[src/rtl/instr_fetch.sv]
// -----------------------------------------------------------------------------
// instr_fetch
//
// Instruction-supply side of the nextIns / instructions handshake used by the
// multi-cycle control FSM. A start pulse begins execution at START_ADDR. Each
// nextIns pulse advances the program counter, either sequentially or to a
// taken branch target. The block then reads the next word from an instruction
// memory with a fixed read latency of MEM_LAT cycles. The opcode and operand
// are held stable until the control FSM asks for the following instruction.
//
// Ports:
//   clock         system clock, all state changes on the rising edge
//   resetN        asynchronous active-low reset
//   start         single-cycle pulse, (re)starts execution at START_ADDR
//   nextIns       request for the next instruction from the control FSM
//   branchEn      sampled with nextIns, 1 = next PC is branchTarget
//   branchTarget  branch destination address
//   imemAddr      instruction-memory read address (registered)
//   imemRdata     instruction-memory read data, valid MEM_LAT cycles after
//                 the address is presented
//   instructions  current opcode (top three bits of the fetched word)
//   operand       current operand field (remaining low bits)
//   insValid      instructions/operand hold a freshly fetched word
//   pc            address of the current or in-flight instruction
//   done          program has executed LAST_ADDR and stopped
//   seqErr        sticky flag for out-of-protocol start/nextIns requests
//
// All outputs are registered. There is no combinational path from any input
// to any output.
// -----------------------------------------------------------------------------
module instr_fetch #(
  parameter int ADDR_W     = 8,
  parameter int INSTR_W    = 9,
  parameter int MEM_LAT    = 1,
  parameter int START_ADDR = 0,
  parameter int LAST_ADDR  = 255
) (
  input  logic               clock,
  input  logic               resetN,
  input  logic               start,
  input  logic               nextIns,
  input  logic               branchEn,
  input  logic [ADDR_W-1:0]  branchTarget,
  output logic [ADDR_W-1:0]  imemAddr,
  input  logic [INSTR_W-1:0] imemRdata,
  output logic [2:0]         instructions,
  output logic [INSTR_W-4:0] operand,
  output logic               insValid,
  output logic [ADDR_W-1:0]  pc,
  output logic               done,
  output logic               seqErr
);

  localparam logic [ADDR_W-1:0] START_PC = ADDR_W'(START_ADDR);
  localparam logic [ADDR_W-1:0] LAST_PC  = ADDR_W'(LAST_ADDR);
  // MEM_LAT is limited to 1..3, so a two-bit down-counter is sufficient.
  localparam logic [1:0]        CNT_INIT = 2'(MEM_LAT - 1);

  typedef enum logic [2:0] {
    S_IDLE,
    S_ISSUE,
    S_WAIT,
    S_HOLD,
    S_DONE
  } state_t;

  state_t     state;
  logic [1:0] lat_cnt;

  // Sequential successor. The increment wraps modulo 2^ADDR_W. Termination at
  // LAST_PC is checked before this is used, so the wrap matters only when
  // LAST_PC is not the all-ones address.
  function automatic logic [ADDR_W-1:0] pc_incr(input logic [ADDR_W-1:0] cur);
    return cur + 1'b1;
  endfunction

  // Opcode is the top three bits of the word. The operand is everything below.
  function automatic logic [2:0] opcode_of(input logic [INSTR_W-1:0] word);
    return word[INSTR_W-1 -: 3];
  endfunction

  function automatic logic [INSTR_W-4:0] operand_of(input logic [INSTR_W-1:0] word);
    return word[INSTR_W-4:0];
  endfunction

  always_ff @(posedge clock or negedge resetN) begin
    if (!resetN) begin
      state        <= S_IDLE;
      lat_cnt      <= '0;
      pc           <= START_PC;
      imemAddr     <= START_PC;
      instructions <= '0;
      operand      <= '0;
      insValid     <= 1'b0;
      done         <= 1'b0;
      seqErr       <= 1'b0;
    end else begin
      case (state)
        // Idle after reset: only start matters. A stray nextIns here is
        // silently ignored and is not treated as a protocol error.
        S_IDLE: begin
          if (start) begin
            pc       <= START_PC;
            imemAddr <= START_PC;
            state    <= S_ISSUE;
          end
        end

        // imemAddr already carries pc for this cycle. Arm the latency counter.
        // With MEM_LAT == 1 the counter starts at zero, so WAIT captures on its
        // first cycle.
        S_ISSUE: begin
          if (start || nextIns) begin
            seqErr <= 1'b1;
          end
          lat_cnt <= CNT_INIT;
          state   <= S_WAIT;
        end

        // Read in flight. Capture the word once the counter has run out.
        S_WAIT: begin
          if (start || nextIns) begin
            seqErr <= 1'b1;
          end
          if (lat_cnt == 2'd0) begin
            instructions <= opcode_of(imemRdata);
            operand      <= operand_of(imemRdata);
            insValid     <= 1'b1;
            state        <= S_HOLD;
          end else begin
            lat_cnt <= lat_cnt - 2'd1;
          end
        end

        // Instruction presented. If start and nextIns arrive together,
        // nextIns is still serviced and start is only flagged as an error.
        // instructions/operand keep their old value until the next capture.
        S_HOLD: begin
          if (start) begin
            seqErr <= 1'b1;
          end
          if (nextIns) begin
            insValid <= 1'b0;
            if (branchEn) begin
              // A taken branch wins even at LAST_PC, so it never terminates.
              pc       <= branchTarget;
              imemAddr <= branchTarget;
              state    <= S_ISSUE;
            end else if (pc == LAST_PC) begin
              done  <= 1'b1;
              state <= S_DONE;
            end else begin
              pc       <= pc_incr(pc);
              imemAddr <= pc_incr(pc);
              state    <= S_ISSUE;
            end
          end
        end

        // Program finished. pc stays on the last instruction until a restart.
        S_DONE: begin
          if (nextIns) begin
            seqErr <= 1'b1;
          end
          if (start) begin
            pc       <= START_PC;
            imemAddr <= START_PC;
            done     <= 1'b0;
            state    <= S_ISSUE;
          end
        end

        default: begin
          state <= S_IDLE;
        end
      endcase
    end
  end

endmodule

[config.mk]
export PLATFORM = ihp-sg13g2
export DESIGN_NAME = instr_fetch
export DESIGN_NICKNAME = d
export VERILOG_FILES = /design/src/rtl/instr_fetch.sv
export SDC_FILE = /design/constraint.sdc
export NUM_CORES = 1
export LEC_CHECK = 0
export ABC_AREA = 1
export BUFFER_PORTS_ARGS = -buffer_cell sg13g2_buf_4
export CAP_MARGIN = 20
export CORE_MARGIN = 22
export CORE_UTILIZATION = 44
export DETAILED_ROUTE_END_ITERATION = 12
export PLACE_DENSITY = 0.77
export SYNTH_ARGS = -nofsm -noshare
export SYNTH_HDL_FRONTEND = slang
export SYNTH_SLANG_ARGS = --single-unit
[constraint.sdc]
create_clock -name clock -period 1 [get_ports clock]
set_input_delay 0.05 -clock clock [delete_from_list [all_inputs] [get_ports clock]]
set_output_delay 0.05 -clock clock [all_outputs]
set_load 0.1 [all_outputs]
==> results of run 1 <==
state kept, by name (all words and copies together) (netlist names):
name / flops
done: 1
insValid: 1
instructions: 3
lat_cnt: 2
operand: 6
pc: 8
seqErr: 1
state: 3
final timing paths:
path,startpoint,endpoint,slack [ns],cells past startpoint
worst max-delay path,pc[1]$_DFFE_PN0P_,pc[3]$_DFFE_PN0P_,-0.11,8
worst min-delay path,imemRdata[3],operand[3]$_DFFE_PN0P_,0.05,2
worst max register to register,pc[1]$_DFFE_PN0P_,pc[3]$_DFFE_PN0P_,-0.11,8
worst min register to register,seqErr$_DFFE_PN0P_,seqErr$_DFFE_PN0P_,0.29,1
max in group asynchronous,resetN,state[1]$_DFFE_PN0P_,0.64,2
min in group asynchronous,resetN,insValid$_DFFE_PN0P_,0.06,1
metal layers:
metal / share of wire, % / wire [µm] / up-vias
Metal5: 0 / 0 / -
Metal4: 3.1 / 189 / 0
Metal3: 41 / 2490 / 41
Metal2: 56 / 3460 / 664
Metal1: - / - / 734
power by group through the flow:
stage / Combinational, mW / Sequential (mW) / Clock, mW
finish: 3.36 / 2.06 / 0.421
global route: 3.53 / 2.09 / 0.461
CTS: 3.25 / 2.06 / 0.427
detailed placement: 3.25 / 2.07 / 0
global placement: 3.21 / 2.06 / 0
floorplan: 1.15 / 3.21 / 0
kinds of logic (layout without fill, tap and decap cells):
group	Yosys count	in the layout
flops	25	25
xor+xnor	2	2
buf+inv	26	114
compound gates	22	22
simple gates	79	79
mux	9	9
layout make-up:
| type | instances | share of cell area (%) |
|---|---|---|
| clock inverters | 3 | 0.454 |
| inverters | 12 | 2.02 |
| flip-flops and latches | 25 | 34.4 |
| repair buffers | 94 | 29.9 |
| clock buffers | 5 | 2.02 |
| multi-input cells | 112 | 31.2 |
cell usage in the layout, fill, tap and decap left out:
master and instances:
nand3_1 12, nor2_2 1, a21oi_2 2, a22oi_1 3
dfrbpq_1 19, xnor2_1 1, nor2b_1 3, nor3_1 5
a21oi_1 9, inv_4 1, and3_1 1, buf_4 55
nor2_1 9, nand2_1 27, nand4_1 5, inv_2 1
buf_8 1, nor2b_2 1, a21o_1 1, o21ai_1 7
inv_1 13, or2_2 1, buf_2 8, nand2_2 10
mux2_1 9, xor2_1 1, nor3_2 3, nand2b_1 1
dfrbpq_2 6, buf_1 35
worst max-delay path: cells and delay by family (launching register included):
kind | cells | cell delay [ns]
buffers and inverters | 1 | 0.16
flip-flops | 1 | 0.20
AND/OR/NAND/NOR | 7 | 0.66
repair_timing:
action                     CTS  global route
gates resized for setup      3            19
setup buffers                2             5
gates cloned                 0             0
pin swaps                    4            10
hold buffers                 0             0
setup endpoints to repair   11            17
==> results.yml, run 1 <==
critical_path:
  worst_setup_path_start_kind: "flop"
  worst_ep_arrival_time_ns: 1.20
  cp.required_ns: 1.08
  worst-path-max-fanout: 6
  critical_path_class: "reg2reg"
  timing.critical_path.cells: "nand2_2 > nor3_2 > nand3_1 > nor2b_2 > nand4_1 > buf_2 > nand3_1 > nand2_1"
  setup.worst_path.end_class: "flop"
  critical-path-top-cell-by-count: "nand3_1"
  slowest_delay_ns: 0.20
  critPathSlowestCell: "dfrbpq_2"
sta:
  drv_fanout: 0
  setup_viol: 11
  tightest_slew_ns: 0.224
  tmin_final_ns: 1.11
  timing.fmax_mhz: 899
  holdWs_ns: 0.0506
  maxSlewHeadroom_pct: 91.1
  final_period_util_pct: 111
  hold_viol_final: 0
  final.setup_skew_ns: 0.00776
  final_critical_path_setup_slack_ns: -0.112
  rsz0062_at_grt: "true"
  max_slew_violation_count: 0
  totalNegativeSetupSlack_ns: -0.967
synthesis:
  synth_common_cells: "35 x nand2_1, 25 x dfrbpq_1, 12 x inv_1, 12 x nand3_1"
  synth_top_area_share_pct: 49.3
  synth.yosys.seq_area_share_pct: 49.3
  main_combinational_cell_family_by_area_after_synthesis: "simple AND/OR/NAND/NOR gates"
  yosys_register_bits: 25
  synthesis.instances: 163
  netlist-cell-type-count: 25
  most_frequent_cell_after_synthesis: "nand2_1"
  synth-xor-area-share_pct: 1.17
  yosys_most_used_dff: "dfrbpq_1"
  share_of_the_synthesized_area_in_compound_gates_ao_oa_aoi_oai_pct: 8.40
  synth_area_per_cell_um2: 15.2
  synth_simple_gate_area_share_pct: 26.8
  syn_nets: 185
  yosys_warnings: 1
  synth_area_leader_cell: "dfrbpq_1"
  synth_top_cells_by_area: "dfrbpq_1 49%, nand2_1 10%, mux2_1 6.6%, nand3_1 4.4%, a21oi_1 4.0%"
  synth_area_um2: 2480
  muxShareOfSynthArea_pct: 6.58
grt:
  grt_first_pass_wirelength_um: 9240
  grt_util_metal4_pct: 0
  largest_net_degree_at_the_start_of_global_routing: 9
  global_route.usage.metal3_pct: 8.53
  globalRoute.busiestLayer: "Metal2"
  initial_antenna_violation_count: 0
  grt_pass1_vias: 1392
  grt_overflow_total: 0
  track_usage_pct: 6.00
  groute.layer.metal2.usage_pct: 16.5
place:
  gp_congestion: 0.539
  place_worst_setup_slack_ns: -0.128
  place.detailed.instances: 238
  placement.io_buffers: 49
  dpl_cell_area_um2: 3390
  dpl.hpwl_um: 4750
die:
  start_util_pct: 46.2
  chipWidth_um: 119
  io_pins: 50
  fp.dieH_um: 119
  n_tap_cell: 0
  fp.dieArea_um2: 14200
  floorplan.rows: 19
  core_area_um2: 5380
clock_network:
  clk_pin_slew_ns: 0.05
  clock_tree.root_cell: "buf_4"
  clock_sink_count: 25
  worst_skew_pair.late_latency_ns: 0.20
  clock_tree_from_tritoncts: "built"
  cts.path.max_buffers: 2
  cts-buffers-inserted: 5
  cts_max_level: 2
final_layout:
  finalInstanceArea_um2: 3600
  nNetsFinal: 272
  layout-drive-gt1-share_pct: 35.9
  insertedDiodeCount: 0
  num-fill-cells: 274
  fin_util_pct: 66.9
  area_growth_syn_to_layout_pct: 44.9
  regArea_um2: 1240
  final_cells: 251
  multiInputGateArea_um2: 1120
power_and_ir_drop:
  worst_ir_drop_vdd_mv: 13.1
  combinationalPowerShare_pct: 57.5
  power.share.clock_pct: 7.2
  pwr-share-seq_pct: 35.3
  cellLeakagePower_nw: 138
  p_total_mw: 5.85
  intPower_mw: 3.15
  switching_share_pct: 46.1
  power-per-cell-area_nw_per_um2: 1630
  power.net_switching_mw: 2.69
run_status:
  outcome: "complete, but fails checks"
  failed_checks: "setup timing"
drt:
  via_count: 1439
  drtAntennaViolNets: 0
  detail_route.drc_violations: 0
  drt_pass_1_iters: 4
  wl_um: 6140
  detail_route.iter0.violations: 86
  via_per_inst: 5.73
  average_routed_wire_per_standard_cell_um: 24.5
flow_run:
  cap_viol_max_count: 0
min_path:
  min-delay-path-class: "in2reg"
(Power assumes the default switching activity.)
==> run 2, diff against run 1 <==
--- a/config.mk
+++ b/config.mk
@@ -9,9 +9,9 @@
 export BUFFER_PORTS_ARGS = -buffer_cell sg13g2_buf_4
 export CAP_MARGIN = 20
 export CORE_MARGIN = 22
-export CORE_UTILIZATION = 44
+export CORE_UTILIZATION = 25
 export DETAILED_ROUTE_END_ITERATION = 12
-export PLACE_DENSITY = 0.77
+export PLACE_DENSITY = 0.49
 export SYNTH_ARGS = -nofsm -noshare
 export SYNTH_HDL_FRONTEND = slang
 export SYNTH_SLANG_ARGS = --single-unit
==> results.yml, run 2 (synthesis gave the netlist of run 1 again) <==
power_and_ir_drop:
  cellLeakagePower_nw: 403
  power-per-cell-area_nw_per_um2: 1610
  p_total_mw: 5.94
  worst_ir_drop_vdd_mv: 11.5
critical_path:
  rr_worst_depth: 8
  setup.worst_path.end_class: "flop"
  worst-path-max-fanout: 3
  worstReg2RegEnd: "pc[0]$_DFFE_PN0P_"
  reg2reg_setup_slack_ns: -0.08
  timing.critical_path.cells: "nand2_1 > nor2_2 > nand2_1 > o21ai_1 > buf_2 > buf_1 > nand4_1 > nand2_2"
  slowest_delay_ns: 0.21
  critPathSlowestCell: "dfrbpq_1"
  critical-path-top-cell-by-count: "nand2_1"
  worst_ep_arrival_time_ns: 1.15
  critical_path.reg2reg.startpoint: "state[0]$_DFFE_PN0P_"
  critical_path_class: "reg2reg"
  cp.required_ns: 1.08
  critical_path.startpoint: "state[0]$_DFFE_PN0P_"
  worst_setup_path_start_kind: "flop"
die:
  start_util_pct: 25.4
  fp.dieH_um: 144
  core_area_um2: 9770
  n_tap_cell: 0
  io_pins: 50
  chipWidth_um: 144
  floorplan.rows: 26
  fp.dieArea_um2: 20600
final_layout:
  largest-register: "pc"
  fin_util_pct: 37.8
  nNetsFinal: 275
  final_cells: 254
  largest_reg_flops: 8
  area_growth_syn_to_layout_pct: 48.8
  layout-drive-gt1-share_pct: 38.2
  finalInstanceArea_um2: 3690
  most-common-layout-cells: "55 x buf_4, 35 x buf_1, 27 x nand2_1, 19 x dfrbpq_1"
  layout.cells.most_common: "buf_4"
  largest_regs: "pc (8), operand (6)"
  insertedDiodeCount: 0
drt:
  via_per_inst: 5.15
  detail_route.iter0.violations: 52
  average_routed_wire_per_standard_cell_um: 23.9
  via_count: 1307
  drtAntennaViolNets: 0
  detail_route.drc_violations: 0
  wl_um: 6080
  drt_pass_1_iters: 4
sta:
  maxSlewHeadroom_pct: 91.2
  final_period_util_pct: 108
  timing.fmax_mhz: 928
  rsz0062_at_grt: "true"
  drv_fanout: 0
  max_slew_violation_count: 0
  setup_viol: 10
  final.setup_skew_ns: 0.0106
  hold_viol_final: 0
  holdWs_ns: 0.0425
  tightest_slew_ns: 0.221
  final_critical_path_setup_slack_ns: -0.0771
  tmin_final_ns: 1.08
clock_network:
  cts-buffers-inserted: 5
  cts_hold_buf: 0
  cts_max_level: 2
  cts.path.max_buffers: 2
  clock_tree_from_tritoncts: "built"
  clock_tree.root_cell: "buf_4"
  worst_skew_pair.late_latency_ns: 0.20
  clock_sink_count: 25
  clk_pin_slew_ns: 0.06
grt:
  largest_net_degree_at_the_start_of_global_routing: 9
  grt_pass1_vias: 1450
  initial_antenna_violation_count: 0
  grt_util_metal4_pct: 0
  groute.layer.metal2.usage_pct: 10.9
  grt_first_pass_wirelength_um: 9390
  globalRoute.busiestLayer: "Metal2"
  track_usage_pct: 4.20
  grt_overflow_total: 0
  global_route.usage.metal3_pct: 6.44
min_path:
  hold_path_end: "operand[5]$_DFFE_PN0P_"
  worstHoldPathCells: 2
  min-delay-start: "imemRdata[5]"
  min-delay-path-class: "in2reg"
place:
  dpl_cell_area_um2: 3380
  dpl.hpwl_um: 4790
  place.detailed.instances: 237
  placement.io_buffers: 49
  gp_congestion: 0.487
run_status:
  outcome: "complete, but fails checks"
  failed_checks: "setup timing"
flow_run:
  cap_viol_max_count: 0
## run 2: cell types whose count changed in the layout (fill, tap and decap cells not counted), sizes merged
cell	change
buf	+3
## run 2: power breakdown
part	switching, mW	internal [mW]
Combinational	2.30	1.17
Clock	0.235	0.194
Sequential	0.138	1.90
Total	2.67	3.26
## run 2: stage by stage
step | setup slack (ns) | TNS [ns]
after floorplan | -0.248 | -2.25
final | -0.0771 | -0.598
after detailed placement | -0.191 | -0.940
after CTS | -0.0863 | -0.619
after global placement | -0.185 | -1.05
after global routing | -0.172 | -1.64
## run 2: repair_timing
item                       CTS  global route
setup buffers                9             0
setup endpoints to repair   17            21
resized for setup           16            14
pin swaps                    5             6
## run 2: layout make-up
type	count	area, µm²
Clock buffer	5	72.6
Clock inverter	3	16.3
Fill cell	637	6070
Inverter	12	70.8
Multi-Input combinational cell	112	1140
Sequential cell	25	1240
Timing Repair Buffer	97	1160
## run 2: worst max path at each step
stage	cells after the start	slack, ns	to
after floorplan	9	-0.25	pc[7]$_DFFE_PN0P_
after global placement	7	-0.19	pc[7]$_DFFE_PN0P_
after detailed placement	7	-0.19	pc[7]$_DFFE_PN0P_
after CTS	8	-0.09	pc[5]$_DFFE_PN0P_
after global routing	8	-0.17	pc[3]$_DFFE_PN0P_
final	8	-0.08	pc[0]$_DFFE_PN0P_
## run 2: routing by layer
metal | wire length (µm) | vias to the layer above
Metal1 | - | 743
Metal2 | 3450 | 558
Metal3 | 2590 | 6
Metal4 | 39 | 0
Metal5 | 0 | -
## run 2: critical path, delay by kind of cell, from the launching register on
kind,cells,cell delay (ns)
AND/OR/NAND/NOR,5,0.46
flip-flops,1,0.21
buffers and inverters,2,0.21
AO/OA/AOI/OAI,1,0.08
==> run 3, diff against run 2 <==
==> constraint.sdc (replaced) <==
create_clock -name clock -period 1 [get_ports clock]
set_input_delay 0.1 -clock clock [delete_from_list [all_inputs] [get_ports clock]]
set_output_delay 0.1 -clock clock [all_outputs]
set_load 0.1 [all_outputs]
==> results.yml, run 3 (synthesis gave the netlist of run 1 again) <==
run_status:
  outcome: "complete, but fails checks"
  failed_checks: "setup timing"
sta:
  drv_fanout: 0
  final_period_util_pct: 108
  totalNegativeSetupSlack_ns: -0.459
  hold_viol_final: 0
  maxSlewHeadroom_pct: 92.4
  final.setup_skew_ns: 0.00319
  holdWs_ns: 0.0954
  final_critical_path_setup_slack_ns: -0.0799
  setup_viol: 11
  max_slew_violation_count: 0
  tightest_slew_ns: 0.191
  timing.fmax_mhz: 926
  tmin_final_ns: 1.08
  rsz0062_at_grt: "true"
final_layout:
  largest_reg_flops: 8
  final_cells: 253
  finalInstanceArea_um2: 3690
  most-common-layout-cells: "54 x buf_4, 31 x buf_1, 23 x nand2_1, 19 x dfrbpq_1, 14 x nand2_2"
  layout-drive-gt1-share_pct: 39.9
  largest_regs: "pc (8), operand (6)"
  area_growth_syn_to_layout_pct: 48.8
  layout.cells.most_common: "buf_4"
  largest-register: "pc"
  fin_util_pct: 37.8
  nNetsFinal: 274
  insertedDiodeCount: 0
clock_network:
  clock_tree_from_tritoncts: "built"
  cts.path.max_buffers: 2
  cts_max_level: 2
  clock_tree.root_cell: "buf_4"
  clk_pin_slew_ns: 0.05
  clock_sink_count: 25
  worst_skew_pair.late_latency_ns: 0.19
  cts_hold_buf: 0
  cts-buffers-inserted: 5
critical_path:
  setup.worst_path.end_class: "flop"
  reg2reg_setup_slack_ns: -0.08
  critical_path_class: "reg2reg"
  worst_setup_path_start_kind: "flop"
  slowest_delay_ns: 0.20
  cp.required_ns: 1.08
  timing.critical_path.cells: "buf_8 > nand3_1 > nor3_2 > buf_2 > nand4_1 > nor3_1 > nor2b_1 > nand2_1 > nand2_2"
  critPathSlowestCell: "dfrbpq_2"
  worst_ep_arrival_time_ns: 1.16
  worst-path-max-fanout: 3
drt:
  drtAntennaViolNets: 0
  detail_route.drc_violations: 0
  via_count: 1296
  wl_um: 6000
  detail_route.iter0.violations: 31
  average_routed_wire_per_standard_cell_um: 23.7
  drt_pass_1_iters: 4
  via_per_inst: 5.12
power_and_ir_drop:
  worst_ir_drop_vdd_mv: 14.1
  power-per-cell-area_nw_per_um2: 1610
  p_total_mw: 5.93
  cellLeakagePower_nw: 399
grt:
  initial_antenna_violation_count: 0
  grt_pass1_vias: 1455
  largest_net_degree_at_the_start_of_global_routing: 9
  track_usage_pct: 4.19
  grt_overflow_total: 0
  grt_first_pass_wirelength_um: 9420
place:
  place.detailed.instances: 239
  dpl_cell_area_um2: 3400
  gp_congestion: 0.485
  dpl.hpwl_um: 4950
  placement.io_buffers: 49
  place_worst_setup_slack_ns: -0.142
die:
  io_pins: 50
  floorplan.rows: 26
  n_tap_cell: 0
  start_util_pct: 25.4
  fp.dieH_um: 144
  chipWidth_um: 144
  fp.dieArea_um2: 20600
  core_area_um2: 9770
flow_run:
  cap_viol_max_count: 0
min_path:
  min-delay-path-class: "in2reg"
run 3: final cells by class:
class / count / area [µm²]
Multi-Input combinational cell: 112 / 1130
Timing Repair Buffer: 96 / 1170
Fill cell: 667 / 6070
Clock inverter: 3 / 16.3
Inverter: 12 / 70.8
Sequential cell: 25 / 1240
Clock buffer: 5 / 72.6
run 3: layer usage:
metal | wire, µm | global-route usage [%] | vias up
Metal4 | 49 | 0 | 0
Metal1 | - | - | 741
Metal3 | 2650 | 6.93 | 10
Metal2 | 3290 | 10.2 | 545
Metal5 | 0 | 0 | -
run 3: report_power, final:
part	total [mW]	internal, mW	switching (mW)
Combinational	3.47	1.17	2.29
Sequential	2.05	1.90	0.152
Clock	0.412	0.194	0.218
Total	5.93	3.27	2.66
run 3: final timing paths:
check                                        start                      to  cells after the start
worst max-delay path             pc[1]$_DFFE_PN0P_       pc[6]$_DFFE_PN0P_                      9
worst min-delay path                  imemRdata[0]  operand[0]$_DFFE_PN0P_                      2
worst max register to register   pc[1]$_DFFE_PN0P_       pc[6]$_DFFE_PN0P_                      9
worst min register to register  seqErr$_DFFE_PN0P_      seqErr$_DFFE_PN0P_                      1
max in group asynchronous                   resetN    state[1]$_DFFE_PN0P_                      2
min in group asynchronous                   resetN  operand[4]$_DFFE_PN0P_                      1
run 3: what timing repair did:
action / CTS / global route
setup buffers: 6 / 0
endpoints found under the hold margin: 0 / 0
gates resized for setup: 16 / 17
pin swaps: 9 / 4
endpoints found under the setup margin: 18 / 21
run 3: critical path: cells and delay by family, from the launching register on:
family,cells,cell delay (ns)
and+or+nand+nor,7,0.59
DFF,1,0.20
buffers and inverters,2,0.18
